$ cat src/rtl/ring_rr_arbiter.sv
// ring_rr_arbiter: round-robin arbiter with one-hot ring pointer and per-tenure hold limit
// Ports:
//   clk       rising-edge clock
//   res       synchronous active-high reset
//   req       level requests, one bit per requester
//   grant     registered one-hot grant, zero when idle
//   grant_id  binary index of the granted requester, zero when idle
//   busy      high while any grant bit is set
//   ptr       one-hot priority pointer, ptr[i] marks the top-priority requester
//   timeout   one-cycle pulse in the dead cycle after a tenure is cut at MAX_HOLD
module ring_rr_arbiter #(
   parameter int N        = 4,
   parameter int MAX_HOLD = 8,
   parameter int HOLD_W   = 4,
   parameter int ID_W     = 2
) (
   input  logic            clk,
   input  logic            res,
   input  logic [N-1:0]    req,
   output logic [N-1:0]    grant,
   output logic [ID_W-1:0] grant_id,
   output logic            busy,
   output logic [N-1:0]    ptr,
   output logic            timeout
);
   typedef enum logic {IDLE, GRANT} state_t;
   state_t            state_q, state_nx;
   logic [N-1:0]      grant_q, grant_nx, ptr_q, ptr_nx;
   logic [ID_W-1:0]   id_q, id_nx, ptr_idx, win_idx;
   logic [HOLD_W-1:0] hold_q, hold_nx;
   logic              busy_q, busy_nx, timeout_q, timeout_nx, found, keep, at_limit;
   // upward scan from the pointer position, wrapping; the lowest offset wins
   always_comb begin
      ptr_idx = '0;
      for (int i = 0; i < N; i++) if (ptr_q[i]) ptr_idx = ID_W'(i);
      found   = 1'b0;
      win_idx = '0;
      for (int k = N - 1; k >= 0; k--)
         if (req[(int'(ptr_idx) + k) % N]) begin
            found   = 1'b1;
            win_idx = ID_W'((int'(ptr_idx) + k) % N);
         end
   end
   always_ff @(posedge clk) begin
      if (res) begin
         state_q   <= IDLE;
         grant_q   <= '0;
         id_q      <= '0;
         busy_q    <= 1'b0;
         ptr_q     <= {{(N-1){1'b0}}, 1'b1};
         hold_q    <= '0;
         timeout_q <= 1'b0;
      end else begin
         state_q   <= state_nx;
         grant_q   <= grant_nx;
         id_q      <= id_nx;
         busy_q    <= busy_nx;
         ptr_q     <= ptr_nx;
         hold_q    <= hold_nx;
         timeout_q <= timeout_nx;
      end
   end
   // a tenure continues only while the holder still requests and the limit is not reached
   always_comb begin
      keep       = req[id_q];
      at_limit   = hold_q == HOLD_W'(MAX_HOLD);
      state_nx   = state_q;
      grant_nx   = grant_q;
      id_nx      = id_q;
      busy_nx    = busy_q;
      ptr_nx     = ptr_q;
      hold_nx    = hold_q;
      timeout_nx = 1'b0;
      if (state_q == IDLE) begin
         if (found) begin
            state_nx = GRANT;
            grant_nx = {{(N-1){1'b0}}, 1'b1} << win_idx;
            id_nx    = win_idx;
            busy_nx  = 1'b1;
            hold_nx  = HOLD_W'(1);
         end
      end else if (!keep || at_limit) begin
         state_nx   = IDLE;
         grant_nx   = '0;
         id_nx      = '0;
         busy_nx    = 1'b0;
         hold_nx    = '0;
         ptr_nx     = {grant_q[N-2:0], grant_q[N-1]};
         timeout_nx = keep;
      end else begin
         hold_nx = hold_q + HOLD_W'(1);
      end
   end
   always_comb begin
      grant    = grant_q;
      grant_id = id_q;
      busy     = busy_q;
      ptr      = ptr_q;
      timeout  = timeout_q;
   end
endmodule

$ cat config.mk
export PLATFORM = ihp-sg13g2
export DESIGN_NAME = ring_rr_arbiter
export DESIGN_NICKNAME = d
export VERILOG_FILES = /design/src/rtl/ring_rr_arbiter.sv
export SDC_FILE = /design/constraint.sdc
export NUM_CORES = 1
export LEC_CHECK = 0
export BUFFER_PORTS_ARGS = -buffer_cell sg13g2_buf_4
export CAP_MARGIN = 20
export CORE_UTILIZATION = 49
export CTS_CLUSTER_DIAMETER = 60
export DETAILED_ROUTE_END_ITERATION = 10
export PLACE_DENSITY = 0.75
export SYNTH_ARGS = -nofsm -noshare
export SYNTH_HDL_FRONTEND = slang
export SYNTH_SLANG_ARGS = --single-unit
$ cat constraint.sdc
create_clock -name clk -period 2.4 [get_ports clk]
set_clock_uncertainty 0.15 [all_clocks]
set_input_delay 0.24 -clock clk [delete_from_list [all_inputs] [get_ports clk]]
set_output_delay 0.24 -clock clk [all_outputs]
set_load 0.05 [all_outputs]
Yosys cells after proc, flatten, opt, wreduce, memory -nomap -nowiden
Index checks and enable logic that the tools add are counted.
Cells by class
  $add $sub $neg: 4
  order comparisons: 5
  equal/unequal tests: 2
  shifts and indexed selects: 1
  muxes and demuxes: 39
  bitwise gates (word level): 5
  reduce and logical (&&, ||, !) cells: 9
Operators with widths (number)
  4-bit two-way mux: 6
  1-bit two-way mux: 19
  2-bit two-way mux: 9
  3-bit by 4-bit less-than comparator with 1-bit output (second input constant): 3
  1-bit binary-select mux with 2-bit select: 5
  2-bit by 3-bit less-than comparator with 1-bit output (second input constant): 2
  2-bit OR reduction: 3
  2-bit adder (second input constant): 2
  4-bit by 1-bit adder with 4-bit output (second input constant): 1
  4-bit equality test (second input constant): 1
  2-bit AND reduction: 2
  1-bit by 2-bit << shifter with 4-bit output (first input constant): 1
  1-bit bitwise AND (first input constant): 3
  3-bit OR reduction: 1
  2-bit by 1-bit adder with 2-bit output (second input constant): 1
  2-bit by 1-bit != test with 1-bit output (second input constant): 1
  1-bit inverter: 2
  2-bit nonzero test: 1
  1-bit logical NOT: 1
  1-bit logical OR: 1
Storage, ports and cells
  bits in registers: 17
  output and inout port bits: 12
  word-level logic and storage cells: 72

Depth between registers and ports, before layout
Gate-level depths: netlist (run 1).
  word-level depth: 16
  mapped depth: 7
  gate-level depth less buffers: 6

Least setup slack after synthesis (run 1)
Ideal clock, no wire load.
  path kind: register to register
  start point: reg ptr_q[1] (netlist: ptr[1])
  end point: reg hold_q[1]
  setup time: 0.126 ns
  arrival time: 1.311 ns
  path slack: 0.812 ns
  cell stages (with the launch flop): 7
  path through: dfrbpq_1 > mux2_1 > a22oi_1 > nand4_1 > nor3_2 > o21ai_1 > a21oi_1
On the way
  cells in the longest elaborated chain, start to end: 12
  elaborated cells on any way between the ends: 22
RTL lines
  start: declaration: line 28  | logic [N-1:0] grant_q, grant_nx, ptr_q, ptr_nx;
  start signal: assignment: line 50  | ptr_q <= {{(N-1){1'b0}}, 1'b1};
  start signal: assignment: line 58  | ptr_q <= ptr_nx;
  1-bit two-way mux (*): line 35  | for (int i = 0; i < N; i++) if (ptr_q[i]) ptr_idx = ID_W'(i);
  2-bit two-way mux (*) (2 in a row): line 35
  2-bit adder: line 39  | if (req[(int'(ptr_idx) + k) % N]) begin
  1-bit binary-select mux with 2-bit select: line 39
  1-bit two-way mux (implied by the code) (2 in a row): line 39
  1-bit two-way mux (3 in a row): line 39
  1-bit two-way mux (*): line 39
  2-bit nonzero test (no line) (*)
  end signal: assignment: line 59  | hold_q <= hold_nx;
  end: declaration: line 30  | logic [HOLD_W-1:0] hold_q, hold_nx;
Every way passes the cells marked *; elsewhere a longest branch is shown, timed or not. The select of a mux whose other input is x is not followed.
A chain may end at the register's enable or synchronous reset.

Final worst setup path (run 1)
  start point: reg ptr_q[1] (netlist: ptr[1])
  end point: reg grant_q[3] (netlist: grant[3])
On the way
  cells in the longest elaborated chain, start to end: 14
  elaborated cells on any way between the ends: 30
RTL lines
  1-bit two-way mux (*): line 35
  2-bit two-way mux (*) (2 in a row): line 35
  2-bit adder: line 39, 41
  1-bit binary-select mux with 2-bit select: line 39
  1-bit two-way mux (implied by the code) (2 in a row): line 39
  2-bit two-way mux (4 in a row): line 39
  1-bit by 2-bit << shifter with 4-bit output: line 77  | grant_nx = {{(N-1){1'b0}}, 1'b1} << win_idx;
  4-bit two-way mux: line 75  | if (found) begin
  4-bit two-way mux: line 74  | if (state_q == IDLE) begin
  end signal: assignment: line 55  | grant_q <= grant_nx;
  end: declaration: line 28
Marked as above.

==> impl_metrics.py, run 1 <==
metrics = {
    "power_and_ir_drop": {
        "p_switching_uw": 142,
        "internal_power_uw": 487,
        "share_clk_of_total_power_pct": 18.5,
        "power.share.sequential_pct": 64.6,
        "power.switching_fraction_pct": 22.5,
        "report.power.total_uw": 629,
        "power.share.combinational_pct": 16.9,
        "ir_worst_vdd_mv": 1.22,
        "p_leak_uw": 0.0988,
        "cellPowerDensity_mw_per_mm2": 268,
    },
    "layout": {
        "diodes": 0,
        "drive_above_1_share_pct": 14.2,
        "instances_no_fill": 169,
        "fin_area_mm2": 0.00235,
        "area_growth_syn_to_fin_pct": 19.7,
        "final_cell_mix": "17 x o21ai_1, 17 x dfrbpq_1, 17 x tiehi, 17 x buf_4, 13 x nor2b_1",
        "finalNetCount": 174,
    },
    "placement": {
        "gp_congestion": 0.476,
        "placement.cell_area_mm2": 0.00229,
        "placedCellCount": 161,
        "place.port_buffers": 17,
        "detailed_place_hpwl_um": 2970,
        "place_worst_setup_slack_ns": 0.655,
    },
    "synth": {
        "warning_count_from_the_yosys_run": 1,
        "synth-xor-area-share_pct": 0.739,
        "yosys.area_share.simple_pct": 28.4,
        "synth_cell_type_count": 30,
        "yosys-mux-area-fraction_pct": 7.58,
        "synth_area_per_cell_um2": 15.5,
        "synth-seq-cells": 17,
        "synth.yosys.seq_area_share_pct": 42.4,
        "synth_compound_area_share_pct": 14.3,
        "combinational_family_with_the_most_area_after_synthesis": "simple AND/OR/NAND/NOR gates",
        "post_synthesis_cell_area_mm2": 0.00196,
        "post_synth_inst_count": 127,
    },
    "die": {
        "start_util_pct": 51.6,
        "io_pins": 18,
        "die-area_mm2": 0.00966,
        "floorplan.die.width_um": 98.3,
        "core-area_mm2": 0.00380,
        "num_rows": 16,
        "die_h_um": 98.3,
        "taps": 0,
    },
    "clock_network": {
        "clockRootBuffer": "buf_2",
        "post-cts-setup-buffers": 0,
        "clk-insertion-delay-late_ns": 0.19,
        "cts_tree": "built",
        "cts.hold.buffers_added": 0,
        "htree_levels": 2,
        "postCtsResizedCells": 0,
        "cts_inserted_buffers": 5,
        "clkSlewWorstSetupHoldPaths_ns": 0.07,
        "cts.sinks": 17,
        "ctsLongestPathBuffers": 2,
    },
    "sta": {
        "period_share_pct": 76.3,
        "rsz0062_at_grt": "no",
        "layout_min_cycle_time_ns": 1.83,
        "clock.fmax_mhz": 546,
        "timing_hold_violations_final": 0,
        "timing.final.setup_violations": 0,
        "final_max_slew_viol_count": 0,
        "final.setup.worst_slack_ns": 0.569,
        "slew-limit-headroom_pct": 80.4,
        "drv_fanout": 0,
        "worst_margin_slew_ns": 0.491,
        "fin_setup_tns_ns": 0,
    },
    "routing": {
        "drt_iter0_drc": 111,
        "ant_nets": 0,
        "dr.pass1.iters": 4,
        "via_count": 1018,
        "totalWireLength_um": 3840,
        "post_drt_via_cell_ratio": 6.02,
        "drcViolationCount": 0,
        "routedWlPerCell_um": 22.7,
    },
    "global_route": {
        "grt.total_usage_pct": 6.18,
        "grt_first_pass_wirelength_um": 6470,
        "grt_pass1_vias": 1024,
        "pin_count_of_the_biggest_net_entering_global_routing": 9,
        "grt_antenna_before_repair": 0,
        "gr-total-overflow": 0,
    },
    "setup_path": {
        "worst_setup_path_start_kind": "register",
        "buf_inv_on_cp": 2,
        "critPathSlowestCell": "nand4_1",
        "cp_data_required_time_ns": 2.30,
        "worst_path_largest_cell_delay_ns": 0.25,
        "r2r_slack_ns": 0.57,
        "top_cell_family_by_delay_on_the_critical_path": "simple AND/OR/NAND/NOR gates",
        "crit_path_cell_trace": "buf_1 > mux2_1 > a22oi_1 > nand4_1 > nor3_2 > buf_1 > o21ai_1 > o21ai_1",
        "worst-setup-path-type": "reg2reg",
        "path_max_fanout": 6,
        "critical_path.endpoint_type": "register",
        "critPathArrivalTime_ns": 1.73,
    },
    "run_status": {
        "status": "completed",
    },
    "worst_hold_path": {
        "min_path_type": "in2reg",
    },
    "flow_run": {
        "maxCapViolCount": 0,
    },
}
-- flip-flops by register name, indices dropped and copies added, names as in the netlist --
| signal | flops |
|---|---|
| hold_q | 4 |
| timeout | 1 |
| grant_id | 2 |
| busy | 1 |
| ptr | 4 |
| state_q | 1 |
| grant | 4 |
-- worst reg2reg max path, stage by stage (launching register included) --
cell and delay, ns:
dfrbpq_1 0.23, buf_1 0.15, mux2_1 0.20, a22oi_1 0.16
nand4_1 0.25, nor3_2 0.21, buf_1 0.19, o21ai_1 0.08
o21ai_1 0.06
-- final timing paths --
| path | startpoint | end | cells after the start |
|---|---|---|---|
| setup / recovery | ptr[1] | grant[3] | 8 |
| hold / removal | res | hold_q[1] | 2 |
| hold reg to reg | hold_q[3] | hold_q[3] | 2 |
| setup reg to reg | ptr[1] | grant[3] | 8 |
-- kinds of logic (layout without fill, tap and decap cells) --
logic type / after synthesis / in the layout
AND/OR/NAND/NOR: 60 / 60
AO/OA/AOI/OAI: 29 / 29
flip-flops: 17 / 17
buffers and inverters: 12 / 38
multiplexers: 7 / 7
other: 1 / 17
XOR/XNOR: 1 / 1
-- routing by layer --
| layer | global-route usage (%) | vias to the layer above | routed length [um] |
|---|---|---|---|
| Metal1 | - | 519 | - |
| Metal2 | 16.4 | 448 | 2050 |
| Metal3 | 8.82 | 51 | 1540 |
| Metal4 | 0.571 | 0 | 243 |
| Metal5 | 0 | - | 0 |
-- final cells by class --
type | instances | area, um^2
inverters | 6 | 32.7
flip-flops and latches | 17 | 833
tie cells | 17 | 123
repair buffers | 24 | 298
multi-input cells | 97 | 1000
clock inverters | 3 | 16.3
fillers | 219 | 1450
clock buffers | 5 | 45.4
-- synthesized netlist by cell type --
library cell    n  share of area [%]
xnor2_1         1               0.74
a22oi_1         4                2.2
buf_1           1               0.37
buf_4           3                2.2
nor2_1          8                3.0
a21o_1          3                1.9
and3_1          2                1.3
o21ai_1        17                7.9
mux2_1          5                4.6
nor3_1          4                1.8
mux2_2          1                1.0
nor4_1          1               0.55
a21oi_1         5                2.3
nand4_1         2                1.1
or4_1           1               0.74
or2_1           2               0.92
nand3_1         4                1.8
buf_8           1                1.2
nor2b_1        13                6.0
and2_1          2               0.92
or3_1           2                1.3
dlygate4sd2_1   1               0.74
nor3_2          1               0.83
mux4_1          1                1.9
nand3b_1        3                1.9
nand2b_1        6                2.8
dfrbpq_1       17                 42
inv_1           6                1.7
nand2_1         9                3.3
tiehi           1               0.37
-- stage by stage --
stage               hold WS, ns  utilization (%)
global placement          0.155             60.2
finish                   0.0517             61.8
detailed placement        0.156             60.2
CTS                      0.0414             61.8
floorplan                 0.135                -
global route             0.0289             61.8
-- power by group through the flow --
stage,Clock (uW),Sequential [uW],Combinational (uW)
finish,116,407,106
global route,137,407,115
CTS,120,407,105
detailed placement,0,414,105
global placement,0,413,103
floorplan,0,429,56.6
No activity file was read; power rests on OpenSTA's default activity.
==> run 2: changes to the inputs <==
--- a/config.mk
+++ b/config.mk
@@ -10,7 +10,7 @@
 export CORE_UTILIZATION = 49
 export CTS_CLUSTER_DIAMETER = 60
 export DETAILED_ROUTE_END_ITERATION = 10
-export PLACE_DENSITY = 0.75
+export PLACE_DENSITY = 0.78
 export SYNTH_ARGS = -nofsm -noshare
 export SYNTH_HDL_FRONTEND = slang
 export SYNTH_SLANG_ARGS = --single-unit
==> constraint.sdc (replaced) <==
create_clock -name clk -period 1.6 [get_ports clk]
set_clock_uncertainty 0.15 [all_clocks]
set_input_delay 0.16 -clock clk [delete_from_list [all_inputs] [get_ports clk]]
set_output_delay 0.16 -clock clk [all_outputs]
set_load 0.05 [all_outputs]
==> run 2 against run 1 <==
Clock power up 46%. Largest power group unchanged. Largest cell class unchanged. Non-clock buffer count rose by 7. Critical path depth is the same. Die area stayed put. Sequential share of layout area is 0.86 points lower. Final cell count up 4.1%. Flip-flop and latch count unchanged. Fmax rose by 22%. Highest routed layer unchanged. Critical path type unchanged. Power increased by 50%.
==> impl_metrics.py, run 2 (synthesis results as in run 1) <==
metrics = {
    "sta": {
        "final_max_slew_viol_count": 0,
        "layout_min_cycle_time_ns": 1.50,
        "slew-limit-headroom_pct": 88.2,
        "drv_fanout": 0,
        "clock.fmax_mhz": 667,
        "timing_hold_violations_final": 0,
        "timing.final.setup_violations": 0,
        "rsz0062_at_grt": "no",
        "period_share_pct": 93.7,
        "hold_ws_ns": 0.174,
        "worst_margin_slew_ns": 0.295,
        "final.setup.worst_slack_ns": 0.101,
        "fin_setup_tns_ns": 0,
    },
    "clock_network": {
        "cts_tree": "built",
        "cts.sinks": 17,
        "cts_inserted_buffers": 5,
        "ctsLongestPathBuffers": 2,
        "htree_levels": 2,
        "clkSlewWorstSetupHoldPaths_ns": 0.06,
        "clockRootBuffer": "buf_2",
        "clk-insertion-delay-late_ns": 0.19,
    },
    "layout": {
        "finalNetCount": 181,
        "fillers": 204,
        "instances_no_fill": 176,
        "diodes": 0,
        "final_cell_mix": "17 x o21ai_1, 17 x tiehi, 17 x buf_4",
        "area_growth_syn_to_fin_pct": 22.9,
        "drive_above_1_share_pct": 14.8,
        "fin_area_mm2": 0.00241,
    },
    "global_route": {
        "grt_antenna_before_repair": 0,
        "pin_count_of_the_biggest_net_entering_global_routing": 9,
        "grt_first_pass_wirelength_um": 6310,
        "grt_pass1_vias": 1028,
        "grt.total_usage_pct": 6.06,
        "gr-total-overflow": 0,
    },
    "run_status": {
        "status": "completed",
    },
    "setup_path": {
        "timing.reg2reg.worst_path_depth": 8,
        "buf_inv_on_cp": 2,
        "worst_path_largest_cell_delay_ns": 0.23,
        "r2r_start": "ptr[1]",
        "critical_path.endpoint_type": "register",
        "crit_path_cell_trace": "mux2_1 > a22oi_1 > nand4_1 > buf_2 > nor3_2 > buf_1 > o21ai_1 > a21oi_1",
        "critPathArrivalTime_ns": 1.41,
        "cp.depth": 8,
        "endpoint": "hold_q[1]",
        "worst-setup-path-type": "reg2reg",
        "crit_path_start": "ptr[1]",
        "r2r_slack_ns": 0.10,
        "top_cell_family_by_delay_on_the_critical_path": "compound AO/OA/AOI/OAI gates",
        "cp_data_required_time_ns": 1.51,
        "crit-reg2reg-capture": "hold_q[1]",
        "critPathSlowestCell": "dfrbpq_2",
        "path_max_fanout": 6,
        "worst_setup_path_start_kind": "register",
    },
    "die": {
        "num_rows": 16,
        "taps": 0,
        "die_h_um": 98.3,
        "floorplan.die.width_um": 98.3,
        "core-area_mm2": 0.00380,
        "start_util_pct": 51.6,
        "die-area_mm2": 0.00966,
        "io_pins": 18,
    },
    "power_and_ir_drop": {
        "cellPowerDensity_mw_per_mm2": 391,
        "p_leak_uw": 0.0985,
        "ir_worst_vdd_mv": 3.38,
    },
    "routing": {
        "routedWlPerCell_um": 21.3,
        "drt_iter0_drc": 142,
        "metal3_length_um": 1570,
        "dr.pass1.iters": 4,
        "ant_nets": 0,
        "via_count": 1008,
        "totalWireLength_um": 3740,
        "drcViolationCount": 0,
        "post_drt_via_cell_ratio": 5.73,
        "metal2_length_um": 2020,
        "metal4RoutedLength_um": 158,
    },
    "placement": {
        "placedCellCount": 166,
        "place.port_buffers": 17,
        "detailed_place_hpwl_um": 2990,
        "gp_congestion": 0.478,
        "place_worst_setup_slack_ns": 0.0966,
        "placement.cell_area_mm2": 0.00232,
    },
    "worst_hold_path": {
        "min_path_type": "reg2reg",
    },
    "flow_run": {
        "maxCapViolCount": 0,
    },
}
[run 2: worst min path at each step]
stage	depth (start not counted)	slack, ns	start	endpoint
5_1_grt	2	0.21	hold_q[3]	hold_q[3]
4_1_cts	2	0.18	hold_q[3]	hold_q[3]
6_report	2	0.17	hold_q[3]	hold_q[3]
3_5_place_dp	2	0.16	hold_q[3]	hold_q[3]
2_1_floorplan	2	0.14	hold_q[3]	hold_q[3]
3_3_place_gp	2	0.15	hold_q[3]	hold_q[3]
[run 2: stage by stage]
stage / total power [uW] / utilization [%]
2_1_floorplan: 728 / -
3_3_place_gp: 775 / 61.1
4_1_cts: 946 / 63.2
6_report: 943 / 63.5
5_1_grt: 984 / 63.5
3_5_place_dp: 779 / 61.1
[run 2: timing repair]
| item | in CTS | in global routing |
|---|---|---|
| setup buffers | 0 | 1 |
| endpoints found under the hold margin | 2 | 0 |
| hold buffers | 1 | 0 |
| setup endpoints to repair | 0 | 10 |
| gates resized for setup | 0 | 1 |
[run 2: layer usage]
layer / up-vias / track usage (%) / part of all wire, %
Metal1: 532 / - / -
Metal2: 434 / 16.9 / 54
Metal3: 42 / 8.47 / 42
Metal4: 0 / 0 / 4.2
Metal5: - / 0 / 0
[run 2: layout make-up]
type                            instances  area [um^2]  area share (%)
Sequential cell                        17          835            34.6
Clock buffer                            5         45.4            1.88
Timing Repair Buffer                   31          359            14.9
Tie cell                               17          123            5.11
Multi-Input combinational cell         97         1000            41.5
Inverter                                6         32.7            1.35
Clock inverter                          3         16.3           0.677
[run 2: power by group]
part           internal (uW)  total, uW  switching, uW
Combinational           70.4        164           93.4
Sequential               597        611           13.5
Clock                   67.8        169            101
Total                    735        943            208
[run 2: tightest hold or removal path, cell delays in order, from the launching register on]
cell and delay, ns:
dfrbpq_1 0.20, o21ai_1 0.04, a21oi_1 0.05
